### src/rtl/scan_text_arbiter.sv
// Single-writer arbiter for the VGA text RAM: clears the screen after reset, then
// round-robins between PS/2 scan bytes (rendered as "HH ") and CPU character writes.
module scan_text_arbiter #(
    parameter int COLS   = 80,
    parameter int ROWS   = 30,
    parameter int ADDR_W = 12
) (
    input  logic              clk_sys,
    input  logic              rst,
    input  logic              kb_valid,
    input  logic [7:0]        kb_data,
    output logic              kb_ready,
    input  logic              cpu_req,
    input  logic [ADDR_W-1:0] cpu_addr,
    input  logic [7:0]        cpu_wdata,
    output logic              cpu_gnt,
    output logic              vram_we,
    output logic [ADDR_W-1:0] vram_addr,
    output logic [7:0]        vram_wdata,
    output logic [ADDR_W-1:0] cursor_pos,
    output logic              busy,
    output logic [2:0]        fsm_state
);

    localparam int TOTAL = COLS * ROWS;
    localparam logic [ADDR_W:0] TOTAL_X = (ADDR_W+1)'(TOTAL);

    localparam logic [2:0] ST_CLEAR  = 3'd0;
    localparam logic [2:0] ST_IDLE   = 3'd1;
    localparam logic [2:0] ST_KB_HI  = 3'd2;
    localparam logic [2:0] ST_KB_LO  = 3'd3;
    localparam logic [2:0] ST_KB_SP  = 3'd4;
    localparam logic [2:0] ST_CPU_WR = 3'd5;

    localparam logic [7:0] SPACE = 8'h20;

    logic [2:0]        state;
    logic [ADDR_W:0]   clr_cnt;
    logic [7:0]        kb_byte;
    logic              last_cpu;
    logic [ADDR_W-1:0] cursor;

    logic              idle;
    logic              grant_kb;
    logic              grant_cpu;
    logic              cpu_in_range;
    logic [ADDR_W:0]   cursor_plus3;
    logic [ADDR_W-1:0] cursor_next;

    function automatic logic [7:0] hex_char(input logic [3:0] n);
        // '0'..'9' then 'A'..'F': 0x37 + 10 lands on 0x41
        if (n < 4'd10) hex_char = 8'h30 + {4'h0, n};
        else           hex_char = 8'h37 + {4'h0, n};
    endfunction

    // Handshakes: a scan byte transfers on the cycle kb_valid & kb_ready are both high;
    // the source holds kb_valid/kb_data until then. cpu_req is held until the single-cycle
    // cpu_gnt, and cpu_addr/cpu_wdata are captured on that same cycle.
    always_comb begin
        idle         = (state == ST_IDLE);
        grant_kb     = !rst && idle && kb_valid && (!cpu_req || last_cpu);
        grant_cpu    = !rst && idle && cpu_req && (!kb_valid || !last_cpu);
        cpu_in_range = ({1'b0, cpu_addr} < TOTAL_X);
        cursor_plus3 = {1'b0, cursor} + (ADDR_W+1)'(3);
        if (cursor_plus3 >= TOTAL_X) cursor_next = '0;
        else                         cursor_next = cursor_plus3[ADDR_W-1:0];
    end

    assign kb_ready   = grant_kb;
    assign cpu_gnt    = grant_cpu;
    assign busy       = rst || !idle;
    assign cursor_pos = cursor;
    assign fsm_state  = state;

    // The vram_* registers are loaded on the edge entering each write state, so the
    // write is presented during that state's own cycle.
    always_ff @(posedge clk_sys) begin
        if (rst) begin
            state      <= ST_CLEAR;
            clr_cnt    <= '0;
            kb_byte    <= '0;
            last_cpu   <= 1'b1;
            cursor     <= '0;
            vram_we    <= 1'b0;
            vram_addr  <= '0;
            vram_wdata <= '0;
        end else begin
            case (state)
                ST_CLEAR: begin
                    if (clr_cnt == TOTAL_X) begin
                        vram_we <= 1'b0;
                        state   <= ST_IDLE;
                    end else begin
                        vram_we    <= 1'b1;
                        vram_addr  <= clr_cnt[ADDR_W-1:0];
                        vram_wdata <= SPACE;
                        clr_cnt    <= clr_cnt + (ADDR_W+1)'(1);
                    end
                end
                ST_IDLE: begin
                    if (grant_kb) begin
                        vram_we    <= 1'b1;
                        vram_addr  <= cursor;
                        vram_wdata <= hex_char(kb_data[7:4]);
                        kb_byte    <= kb_data;
                        last_cpu   <= 1'b0;
                        state      <= ST_KB_HI;
                    end else if (grant_cpu) begin
                        last_cpu <= 1'b1;
                        state    <= ST_CPU_WR;
                        // Out-of-range cells are granted but silently dropped.
                        if (cpu_in_range) begin
                            vram_we    <= 1'b1;
                            vram_addr  <= cpu_addr;
                            vram_wdata <= cpu_wdata;
                        end else begin
                            vram_we <= 1'b0;
                        end
                    end else begin
                        vram_we <= 1'b0;
                    end
                end
                ST_KB_HI: begin
                    vram_addr  <= cursor + ADDR_W'(1);
                    vram_wdata <= hex_char(kb_byte[3:0]);
                    state      <= ST_KB_LO;
                end
                ST_KB_LO: begin
                    vram_addr  <= cursor + ADDR_W'(2);
                    vram_wdata <= SPACE;
                    state      <= ST_KB_SP;
                end
                ST_KB_SP: begin
                    vram_we <= 1'b0;
                    cursor  <= cursor_next;
                    state   <= ST_IDLE;
                end
                ST_CPU_WR: begin
                    vram_we <= 1'b0;
                    state   <= ST_IDLE;
                end
                default: begin
                    vram_we <= 1'b0;
                    clr_cnt <= '0;
                    state   <= ST_CLEAR;
                end
            endcase
        end
    end

endmodule
### config.mk
export PLATFORM = ihp-sg13g2
export DESIGN_NAME = scan_text_arbiter
export DESIGN_NICKNAME = d
export VERILOG_FILES = /design/src/rtl/scan_text_arbiter.sv
export SDC_FILE = /design/constraint.sdc
export NUM_CORES = 1
export LEC_CHECK = 0
export BUFFER_PORTS_ARGS = -buffer_cell sg13g2_buf_2
export CORE_ASPECT_RATIO = 1.1
export CORE_UTILIZATION = 45
export CTS_CLUSTER_DIAMETER = 80
export DETAILED_ROUTE_END_ITERATION = 8
export GPL_TIMING_DRIVEN = 0
export PLACE_DENSITY = 0.67
export SETUP_SLACK_MARGIN = 0.05
export SLEW_MARGIN = 5
export SYNTH_ARGS = -nofsm -noshare
export SYNTH_HDL_FRONTEND = slang
export SYNTH_SLANG_ARGS = --single-unit
### constraint.sdc
create_clock -name clk_sys -period 1.7 [get_ports clk_sys]
set_input_delay 0.255 -clock clk_sys [delete_from_list [all_inputs] [get_ports clk_sys]]
set_output_delay 0.255 -clock clk_sys [all_outputs]
set_load 0.02 [all_outputs]
### ihp-sg13g2_excerpts/config.mk
# Some lines of ihp-sg13g2/config.mk
# The design's config.mk overrides what is set with ?=.
export DONT_USE_CELLS += \
sg13g2_lgcp_1 \
sg13g2_sighold \
sg13g2_slgcp_1 \
sg13g2_dfrbp_2
export IO_PLACER_V ?= Metal2
export IO_PLACER_H ?= Metal3
export MIN_ROUTING_LAYER    ?= Metal2
export MAX_ROUTING_LAYER    ?= Metal5
### ihp-sg13g2_excerpts/tech.lef
# Some lines of ihp-sg13g2/lef/sg13g2_tech.lef
LAYER Metal2
  TYPE ROUTING ;
  DIRECTION VERTICAL ;
  PITCH 0.48 ;
  WIDTH 0.20 ;
END Metal2
LAYER Metal3
  TYPE ROUTING ;
  DIRECTION HORIZONTAL ;
  PITCH 0.42 ;
  WIDTH 0.20 ;
END Metal3
LAYER Metal4
  TYPE ROUTING ;
  DIRECTION VERTICAL ;
  PITCH 0.48 ;
  WIDTH 0.20 ;
END Metal4
LAYER Metal5
  TYPE ROUTING ;
  DIRECTION HORIZONTAL ;
  PITCH 0.42 ;
  WIDTH 0.20 ;
END Metal5
# Some lines of ihp-sg13g2/lef/sg13g2_stdcell.lef
SITE CoreSite
  CLASS CORE ;
  SIZE 0.48 BY 3.78 ;
END CoreSite
### ihp-sg13g2_excerpts/setRC.tcl
# Some lines of ihp-sg13g2/setRC.tcl
# Resistance in kohm and capacitance in pF, per um of wire. Final timing uses extracted values instead.
set_layer_rc -layer Metal2 -resistance 2.53519E-03 -capacitance 1.69121E-04
set_layer_rc -layer Metal3 -resistance 1.54329E-03 -capacitance 1.82832E-04
set_layer_rc -layer Metal4 -resistance 6.31424E-04 -capacitance 1.66454E-04
set_layer_rc -layer Metal5 -resistance 6.84051E-04 -capacitance 8.57431E-05
set_wire_rc -signal -resistance 2.07259E-03 -capacitance 1.73072E-04
set_wire_rc -clock -resistance 2.48603E-03 -capacitance 1.44812E-04
### ihp-sg13g2_excerpts/cells.lib
/* Parts of the Liberty data used for synthesis and timing (excerpt, values as in the source).
   Cells: for some kinds of gate, the type with the most total area after synthesis. It also covers
   part of the worst setup path after synthesis. Delay tables are given for some arcs of that path,
   cut to the rows and columns near its slews and loads. Of an arc's conditions, only those that set
   its delay on the path are kept. The other tables are samples, cut to their first index points.
   Other cells, attributes and tables are omitted. */
/* ihp-sg13g2/lib/sg13g2_stdcell_typ_1p20V_25C.lib */
library (sg13g2_stdcell_typ_1p20V_25C) {
  delay_model : table_lookup;
  capacitive_load_unit (1,pf);
  leakage_power_unit : "1pW";
  time_unit : "1ns";
  voltage_unit : "1V";
  nom_temperature : 25;
  nom_voltage : 1.2;
  operating_conditions (sg13g2_stdcell_typ_1p20V_25C) {
    process : 1;
    temperature : 25;
    voltage : 1.2;
  }
  power_lut_template (POWER_7x7ds1) {
    variable_1 : input_transition_time;
    variable_2 : total_output_net_capacitance;
  }
  lu_table_template (TIMING_DELAY_7x7ds1) {
    variable_1 : input_net_transition;
    variable_2 : total_output_net_capacitance;
  }
  power_lut_template (passive_POWER_7x1ds1) {
    variable_1 : input_transition_time;
  }
  cell (sg13g2_a21o_1) {
    area : 12.7008;
    pin (X) {
      direction : "output";
      function : "((A1*A2)+B1)";
      max_capacitance : 0.3;
      timing () {
        related_pin : "A2";
        timing_sense : positive_unate;
        timing_type : combinational;
        when : "!B1";
        cell_fall (TIMING_DELAY_7x7ds1) {
          index_1 ("0.0186, 0.0966");
          index_2 ("0.001, 0.0234, 0.039");
          values ( \
            "0.100553, 0.165033, 0.201213", \
            "0.131804, 0.196942, 0.23306" \
          );
        }
      }
    }
    pin (A1) {
      direction : "input";
      capacitance : 0.00271758;
    }
    pin (A2) {
      direction : "input";
      capacitance : 0.00280734;
    }
    pin (B1) {
      direction : "input";
      capacitance : 0.00263163;
    }
  }
  cell (sg13g2_buf_16) {
    area : 45.36;
    pin (X) {
      direction : "output";
      function : "A";
      max_capacitance : 4.8;
      timing () {
        related_pin : "A";
        timing_sense : positive_unate;
        timing_type : combinational;
        cell_fall (TIMING_DELAY_7x7ds1) {
          index_1 ("0.0186, 0.0966, 0.174");
          index_2 ("0.001, 0.3744");
          values ( \
            "0.0631229, 0.12956", \
            "0.100157, 0.167888", \
            "0.124746, 0.194519" \
          );
        }
      }
    }
    pin (A) {
      direction : "input";
      capacitance : 0.0170499;
    }
  }
  cell (sg13g2_dfrbpq_1) {
    area : 48.9888;
    cell_leakage_power : 510.516;
    pin (Q) {
      direction : "output";
      function : "IQ";
      max_capacitance : 0.3;
      timing () {
        related_pin : "CLK";
        timing_sense : non_unate;
        timing_type : rising_edge;
        cell_fall (TIMING_DELAY_7x7ds1) {
          index_1 ("0.0186, 0.0966");
          index_2 ("0.0234, 0.039");
          values ( \
            "0.209118, 0.243731", \
            "0.246853, 0.281603" \
          );
        }
      }
    }
    pin (CLK) {
      direction : "input";
      capacitance : 0.00276968;
      internal_power () {
        rise_power (passive_POWER_7x1ds1) {
          index_1 ("0.0186, 0.0966, 0.174");
          values ( \
            "0.0110468, 0.0106605, 0.0106869" \
          );
        }
      }
    }
    pin (D) {
      direction : "input";
      capacitance : 0.00141962;
    }
    pin (RESET_B) {
      direction : "input";
      capacitance : 0.00508666;
    }
    ff (IQ,IQN) {
      clear : "RESET_B'";
      clocked_on : "CLK";
      next_state : "D";
    }
  }
  cell (sg13g2_nand2_1) {
    area : 7.2576;
    cell_leakage_power : 81.2456;
    pin (Y) {
      direction : "output";
      function : "!(A*B)";
      max_capacitance : 0.3;
    }
    pin (A) {
      direction : "input";
      capacitance : 0.00288593;
    }
    pin (B) {
      direction : "input";
      capacitance : 0.00297812;
    }
  }
  cell (sg13g2_nand3_1) {
    area : 9.072;
    pin (Y) {
      direction : "output";
      function : "!(A*B*C)";
      max_capacitance : 0.3;
      timing () {
        related_pin : "C";
        timing_sense : negative_unate;
        timing_type : combinational;
        cell_fall (TIMING_DELAY_7x7ds1) {
          index_1 ("0.174, 0.3294");
          index_2 ("0.001, 0.0234, 0.039");
          values ( \
            "0.099889, 0.250183, 0.344842", \
            "0.123249, 0.295429, 0.395541" \
          );
        }
      }
    }
    pin (A) {
      direction : "input";
      capacitance : 0.00287977;
    }
    pin (B) {
      direction : "input";
      capacitance : 0.00300949;
    }
    pin (C) {
      direction : "input";
      capacitance : 0.00297917;
    }
  }
  cell (sg13g2_nor2_1) {
    area : 7.2576;
    cell_leakage_power : 82.9235;
    pin (Y) {
      direction : "output";
      function : "!(A+B)";
      max_capacitance : 0.3;
      internal_power () {
        related_pin : "B";
        rise_power (POWER_7x7ds1) {
          index_1 ("0.0186, 0.0966, 0.174");
          index_2 ("0.001, 0.0234, 0.039");
          values ( \
            "0.00214703, 0.00254861, 0.00255102", \
            "0.00206685, 0.00230515, 0.00233929", \
            "0.00221496, 0.00228389, 0.00230219" \
          );
        }
      }
    }
    pin (A) {
      direction : "input";
      capacitance : 0.00304068;
    }
    pin (B) {
      direction : "input";
      capacitance : 0.00291906;
    }
  }
  cell (sg13g2_or3_1) {
    area : 12.7008;
    pin (X) {
      direction : "output";
      function : "(A+B+C)";
      max_capacitance : 0.3;
      timing () {
        related_pin : "C";
        timing_sense : positive_unate;
        timing_type : combinational;
        cell_fall (TIMING_DELAY_7x7ds1) {
          index_1 ("0.0966, 0.174, 0.3294");
          index_2 ("0.001, 0.0234");
          values ( \
            "0.141305, 0.216676", \
            "0.164365, 0.241043", \
            "0.199386, 0.278259" \
          );
        }
      }
    }
    pin (A) {
      direction : "input";
      capacitance : 0.00259423;
    }
    pin (B) {
      direction : "input";
      capacitance : 0.00252763;
    }
    pin (C) {
      direction : "input";
      capacitance : 0.00240308;
    }
  }
}
* Word-level counts from Yosys, hierarchy flattened
Index checks and enable logic that the tools add are counted.
** Cells by class
- Multiplexer cells :: 26
- Equal/unequal tests :: 10
- Reductions and logical operators :: 24
- Magnitude comparators :: 4
- Bitwise gates (word level) :: 1
- Add/sub/neg operators :: 8
** Operators with widths (count)
- 2-to-1 mux 12 bit :: 5
- one-hot mux 12 bit (4 select lines) :: 1
- 2-to-1 mux 8 bit :: 4
- one-hot mux 8 bit (4 select lines) :: 1
- adder 6 x 4 -> 7 bit (first input constant) :: 4
- one-hot mux 13 bit (2 select lines) :: 1
- one-hot mux 3 bit (5 select lines) :: 1
- 2-to-1 mux 7 bit :: 2
- adder 12 x 2 -> 13 bit (second input constant) :: 1
- adder 13 x 1 -> 13 bit (second input constant) :: 1
- == test 13 x 12 -> 1 bit (second input constant) :: 1
- greater-or-equal comparator 13 x 12 -> 1 bit (second input constant) :: 1
- 2-to-1 mux 13 bit :: 1
- adder 12 x 1 -> 12 bit (second input constant) :: 1
- adder 12 x 2 -> 12 bit (second input constant) :: 1
- less-than comparator 12 bit (second input constant) :: 1
- 2-to-1 mux 3 bit :: 3
- less-than comparator 4 bit (second input constant) :: 2
- AND reduction 2 bit :: 4
- == test 3 x 2 -> 1 bit (second input constant) :: 2
- == test 3 bit (second input constant) :: 2
- 2-to-1 mux 1 bit :: 6
- logical AND 1 bit :: 5
- logical NOT 1 bit :: 5
- 13 further kinds :: 17
** Storage, ports and cells
- Register bits :: 54
- Input port bits :: 32
- Word-level logic and storage cells :: 81
- Output and inout port bits :: 39

* Logic depth before layout (Yosys ltp)
- Depth after elaboration :: 7
- Gate-level depth with buffers :: 10
- Mapped depth without buffers :: 7

* Worst setup path before layout
OpenSTA, ideal clock, no wires.
- Kind :: reg2reg
- Start point :: register state[0] (netlist: fsm_state[0])
- End point :: register clr_cnt[12]
- Data arrival time :: 1.252 ns
- Clock period less this slack :: 1.377 ns
- Slack :: 0.323 ns
- Setup time :: 0.125 ns
- Data required time :: 1.575 ns
- Cell stages (with the launch flop) :: 9
- Buffers on the path :: 2
- Cell sequence :: dfrbpq_1 > buf_16 > or3_1 > a21o_1 > buf_4 > nor4_2 > nand3_1 > or3_1 > a21oi_2
** Between the ends
- Word-level cells in the longest chain between the ends :: 4
- Elaborated cells on any way between the ends :: 11
- Classes of those cells :: 6 x eq/ne; 1 x mux; 1 x bitwise; 3 x reduce/logical
** RTL lines
- start: declaration :: RTL line 37 : logic [2:0] state;
- start signal: assignment :: RTL line 79 : state <= ST_CLEAR;
- start signal: assignment :: RTL line 92 : state <= ST_IDLE;
- start signal: assignment :: RTL line 107 : state <= ST_KB_HI;
- == test 3 x 1 -> 1 bit, or another cell as far along :: RTL line 88 : case (state)
- OR reduction 5 bit (no source line)
- inverter 1 bit (no source line)
- AND reduction 2 bit (no source line)
- end signal: assignment :: RTL line 97 : clr_cnt <= clr_cnt + (ADDR_W+1)'(1);
- end: declaration :: RTL line 38 : logic [ADDR_W:0] clr_cnt;
Several ways; a longest one is shown, not always the timed one.
A chain may end at the register's enable or synchronous reset.

* Final worst setup path
- Start point :: register state[0] (netlist: fsm_state[0])
- End point :: register vram_addr[11]
** Between the ends
- Word-level cells in the longest chain between the ends :: 6
- Elaborated cells on any way between the ends :: 16
- Classes of those cells :: 6 x eq/ne; 2 x mux; 8 x reduce/logical
** RTL lines
- == test 3 x 1 -> 1 bit :: RTL line 60, 88
- logical AND 1 bit :: RTL line 61, 62
- logical AND 1 bit (on tied branches) (2 in a row) :: RTL line 61, 62
- inequality test 3 x 2 -> 1 bit (no source line), or another cell as far along
- AND reduction 4 bit (no source line) or one-hot mux 12 bit (4 select lines) (tied branches)
- end signal: assignment :: RTL line 95 : vram_addr <= clr_cnt[ADDR_W-1:0];
- end signal: assignment :: RTL line 103 : vram_addr <= cursor;
- end signal: assignment :: RTL line 114 : vram_addr <= cpu_addr;
- end: declaration :: RTL line 18 : output logic [ADDR_W-1:0] vram_addr,
Several ways; a longest one is shown, not always the timed one.

* Cells and area after synthesis, for the excerpt's cell types
** Cells by type
- dfrbpq_1 :: count 54, area of all instances 2645.4 µm²
- nor2_1 :: count 52, area of all instances 377.4 µm²
- nand2_1 :: count 38, area of all instances 275.8 µm²
- nand3_1 :: count 18, area of all instances 163.3 µm²
- a21o_1 :: count 7, area of all instances 88.9 µm²
- buf_16 :: count 1, area of all instances 45.4 µm²
- or3_1 :: count 2, area of all instances 25.4 µm²
- other types (29) :: count 251, area of all instances 2683.0 µm²
- all cells :: count 423, area of all instances 6304.6 µm²

* Slew, load and delay along the worst setup path after synthesis
OpenSTA, ideal clock, no wires.
** Start of the path
- Kind :: reg2reg
- Launch clock arrival :: 0.0000 ns
** Arcs
- dfrbpq_1 :: pins CLK to Q, transitions rise to fall, slew at the input 0.0000 ns, output load 0.0368 pF, cell delay 0.2297 ns, arrival at the output 0.2297 ns
- buf_16 :: pins A to X, transitions fall to fall, slew at the input 0.1184 ns, output load 0.0254 pF, cell delay 0.1116 ns, arrival at the output 0.3413 ns
- or3_1 :: pins A to X, transitions fall to fall, slew at the input 0.0244 ns, output load 0.0058 pF, cell delay 0.1509 ns, arrival at the output 0.4922 ns
- a21o_1 :: pins A2 to X, transitions fall to fall, slew at the input 0.0426 ns, output load 0.0036 pF, cell delay 0.1175 ns, arrival at the output 0.6098 ns
- buf_4 :: pins A to X, transitions fall to fall, slew at the input 0.0295 ns, output load 0.0164 pF, cell delay 0.0784 ns, arrival at the output 0.6881 ns
- nor4_2 :: pins D to Y, transitions fall to rise, slew at the input 0.0280 ns, output load 0.0175 pF, cell delay 0.1654 ns, arrival at the output 0.8536 ns
- nand3_1 :: pins C to Y, transitions rise to fall, slew at the input 0.2081 ns, output load 0.0105 pF, cell delay 0.1709 ns, arrival at the output 1.0245 ns
- or3_1 :: pins C to X, transitions fall to fall, slew at the input 0.1231 ns, output load 0.0060 pF, cell delay 0.1661 ns, arrival at the output 1.1906 ns
- a21oi_2 :: pins A2 to Y, transitions fall to rise, slew at the input 0.0444 ns, output load 0.0014 pF, cell delay 0.0613 ns, arrival at the output 1.2519 ns
** At the end point
- Data arrival time :: 1.2519 ns
- Data required time :: 1.5753 ns
- Slack :: 0.3234 ns

==> impl_metrics.ini <==
[sta]
rsz0062_at_grt = true
hold_slack_ns = 0.1810
finalCritPeriodShare = 0.9260
period_minus_slack_ns = 1.574
slew_headroom = 0.8983
drv_fanout = 0
setup_viol = 0
hold_viol = 0
slew_viol_final = 0
worstMarginPinSlew_ns = 0.2549
timing.fmax_mhz = 635.2
finClkSkew_ns = 0.008197

[critical_path]
worstPathRequired_ns = 1.82
r2r.worst_path.cells = 10
crit_path_end_kind = flip-flop
arrival_ns = 1.69
crit_fanout = 8
max_stage_delay_ns = 0.21
critPathSlowestCell = dfrbpq_2
critPathKind = reg -> reg
cp_cell_sequence = buf_16, buf_4, nor2b_2, buf_1, and2_1, buf_1, buf_2, a221oi_1, nor3_1, a21o_1
startpoint_type = flip-flop
path_common_cell = buf_1

[logic_synthesis]
ys_seq_area_frac = 0.4196
yosysMostFrequentCell = dfrbpq_1
ys_seq_elements = 54
syn_avg_cell_area_sq_um = 14.91
yosys-top-cells-area = dfrbpq_1 42%, nor2_1 6.0%, nand2_1 4.4%
synth_area_sq_um = 6305
syn-instance-count = 423
yosys.area.top_type = dfrbpq_1
synth_common_cells = 54 x dfrbpq_1, 52 x nor2_1, 38 x nand2_1
synth_top_area_frac = 0.4196
synth_flop_cell = dfrbpq_1
ys_warn_count = 1
synth_cell_types = 36

[cts]
htreeDepth = 3
numCtsBuffers = 9
clock_path_buffers = 2
clkLatencyLatePin_ns = 0.24
cts_tree = built
cts.sinks = 54
cts_root_buf = buf_4
path_clk_slew_ns = 0.05

[cells_and_area]
fin_cells = 590
layout.nets = 622
syn2layout_area_growth_pct = 24.37
drive_above_1_share = 0.2102
antenna_cells = 0

[placement]
dp_hpwl_microns = 11830
portBuffers = 69
dp_cells = 568
gp_congestion = 0.4950

[power_and_ir_drop]
p_per_area_nw_per_um2 = 295.5
leakagePower_nw = 390.5
irDropWorstVdd_mv = 3.272

[global_routing]
grt_overflow = 0
grt_pass1_vias = 3513
antenna_found_initial = 0
grt_max_degree = 9
grt_pass1_wl_microns = 23090
grt_usage = 0.08658

[detailed_routing]
ant_nets = 0
vias = 3460
wl_per_cell_microns = 25.06
drt_iter0_markers = 283
dr.pass1.iters = 5
vias_per_cell = 5.864
drc = 0
routed_wl_microns = 14790

[floorplanning]
ios = 71
rows = 32
die_area_sq_um = 23530
dieHeight_microns = 159.1
core_area_sq_um = 13590
die_w_microns = 147.9
taps = 0
start_util = 0.4641

[hold_path]
worst_hold_path_type = in -> reg
whs_path_depth = 3

[run_status]
status = completed

[run]
drv_cap = 0
==> per-layer routing <==
metal	routed length, microns	global-route usage	part of all wire
Metal3	6217	0.1285	0.42
Metal2	7752	0.2259	0.52
Metal5	20	0	0.0014
Metal4	795	0.002487	0.054
==> through the flow <==
step | setup TNS (ns) | cell area [sq um] | setup slack [ns] | power, mW | util
floorplan | 0 | 6690 | 0.3234 | 1.804 | -
global route | 0 | 7842 | 0.01724 | 2.402 | 0.5772
finish | 0 | 7842 | 0.1257 | 2.317 | 0.5772
detailed placement | -2.227 | 7483 | -0.2080 | 1.857 | 0.5507
global placement | 0 | 7316 | 0.08740 | 1.851 | 0.5385
CTS | 0 | 7722 | 0.02014 | 2.338 | 0.5684
==> power breakdown <==
group,internal [mW],total (mW),switching [mW]
sequential,1.72,1.72,0.00403
clock,0.199,0.482,0.282
combinational,0.0467,0.115,0.0678
total,1.96,2.32,0.354
==> cell usage in the layout (no fill, tap or decap), types with 3 or more instances in the layout <==
| cell type | instances |
|---|---|
| a21o_1 | 7 |
| nor2_1 | 52 |
| a21oi_1 | 19 |
| nor2b_1 | 7 |
| o21ai_1 | 22 |
| tiehi | 54 |
| nand3_1 | 18 |
| xnor2_1 | 18 |
| dfrbpq_1 | 53 |
| mux2_1 | 4 |
| inv_1 | 16 |
| nand2_1 | 38 |
| buf_2 | 85 |
| nand4_1 | 9 |
| a221oi_1 | 10 |
| nand2b_1 | 9 |
| xor2_1 | 13 |
| and3_1 | 5 |
| buf_4 | 21 |
| buf_1 | 37 |
| a22oi_1 | 12 |
| and2_1 | 12 |
| nor3_1 | 23 |
| and4_1 | 10 |
| nor4_2 | 3 |
| or2_1 | 10 |
| nor4_1 | 4 |
| buf_8 | 6 |
==> worst max-delay path, delay by kind of cell (launching register included) <==
family,cells,cell delay (ns)
buffers and inverters,5,0.59
and+or+nand+nor,3,0.41
AOI/OAI and AO/OA,2,0.24
DFF,1,0.21
==> layout make-up <==
cell class / instances / area (sq um)
timing repair buffer: 103 / 958.0
clock inverter: 2 / 10.89
sequential: 54 / 2647
tie: 54 / 391.9
buffer: 38 / 442.7
fill: 799 / 5744
multi-input combinational: 315 / 3177
clock buffer: 9 / 130.6
inverter: 15 / 83.46
==> cell families (layout without fill, tap and decap cells) <==
kind of cell,count (synthesis),in the layout,synth area share
and+or+nand+nor,209,209,0.2970
AOI/OAI and AO/OA,71,71,0.1191
DFF,54,54,0.4196
buffers and inverters,53,167,0.08029
xor gates and xnor gates,31,31,0.07137
muxes,4,4,0.01151
other,1,54,0.001151
==> what timing repair did <==
| action | CTS | global route |
|---|---|---|
| pin swaps | 0 | 6 |
| gates cloned | 0 | 0 |
| setup buffers | 3 | 8 |
| endpoints found under the setup margin | 24 | 25 |
| hold buffers | 0 | 0 |
| gates resized for setup | 15 | 10 |
==> path summary, 6_finish.rpt <==
| kind | slack (ns) | endpoint | start |
|---|---|---|---|
| max | 0.13 | vram_addr[11] | fsm_state[0] |
| min | 0.18 | kb_byte[2] | kb_data[2] |
| max reg2reg | 0.13 | vram_addr[11] | fsm_state[0] |
| min reg2reg | 0.30 | vram_wdata[7] | vram_wdata[7] |
==> state kept, by name, indices dropped and copies added, names as in the netlist <==
name        count
last_cpu        1
fsm_state       3
vram_we         1
vram_addr      12
kb_byte         4
vram_wdata      8
clr_cnt        13
cursor_pos     12
(Power assumes the default switching activity.)
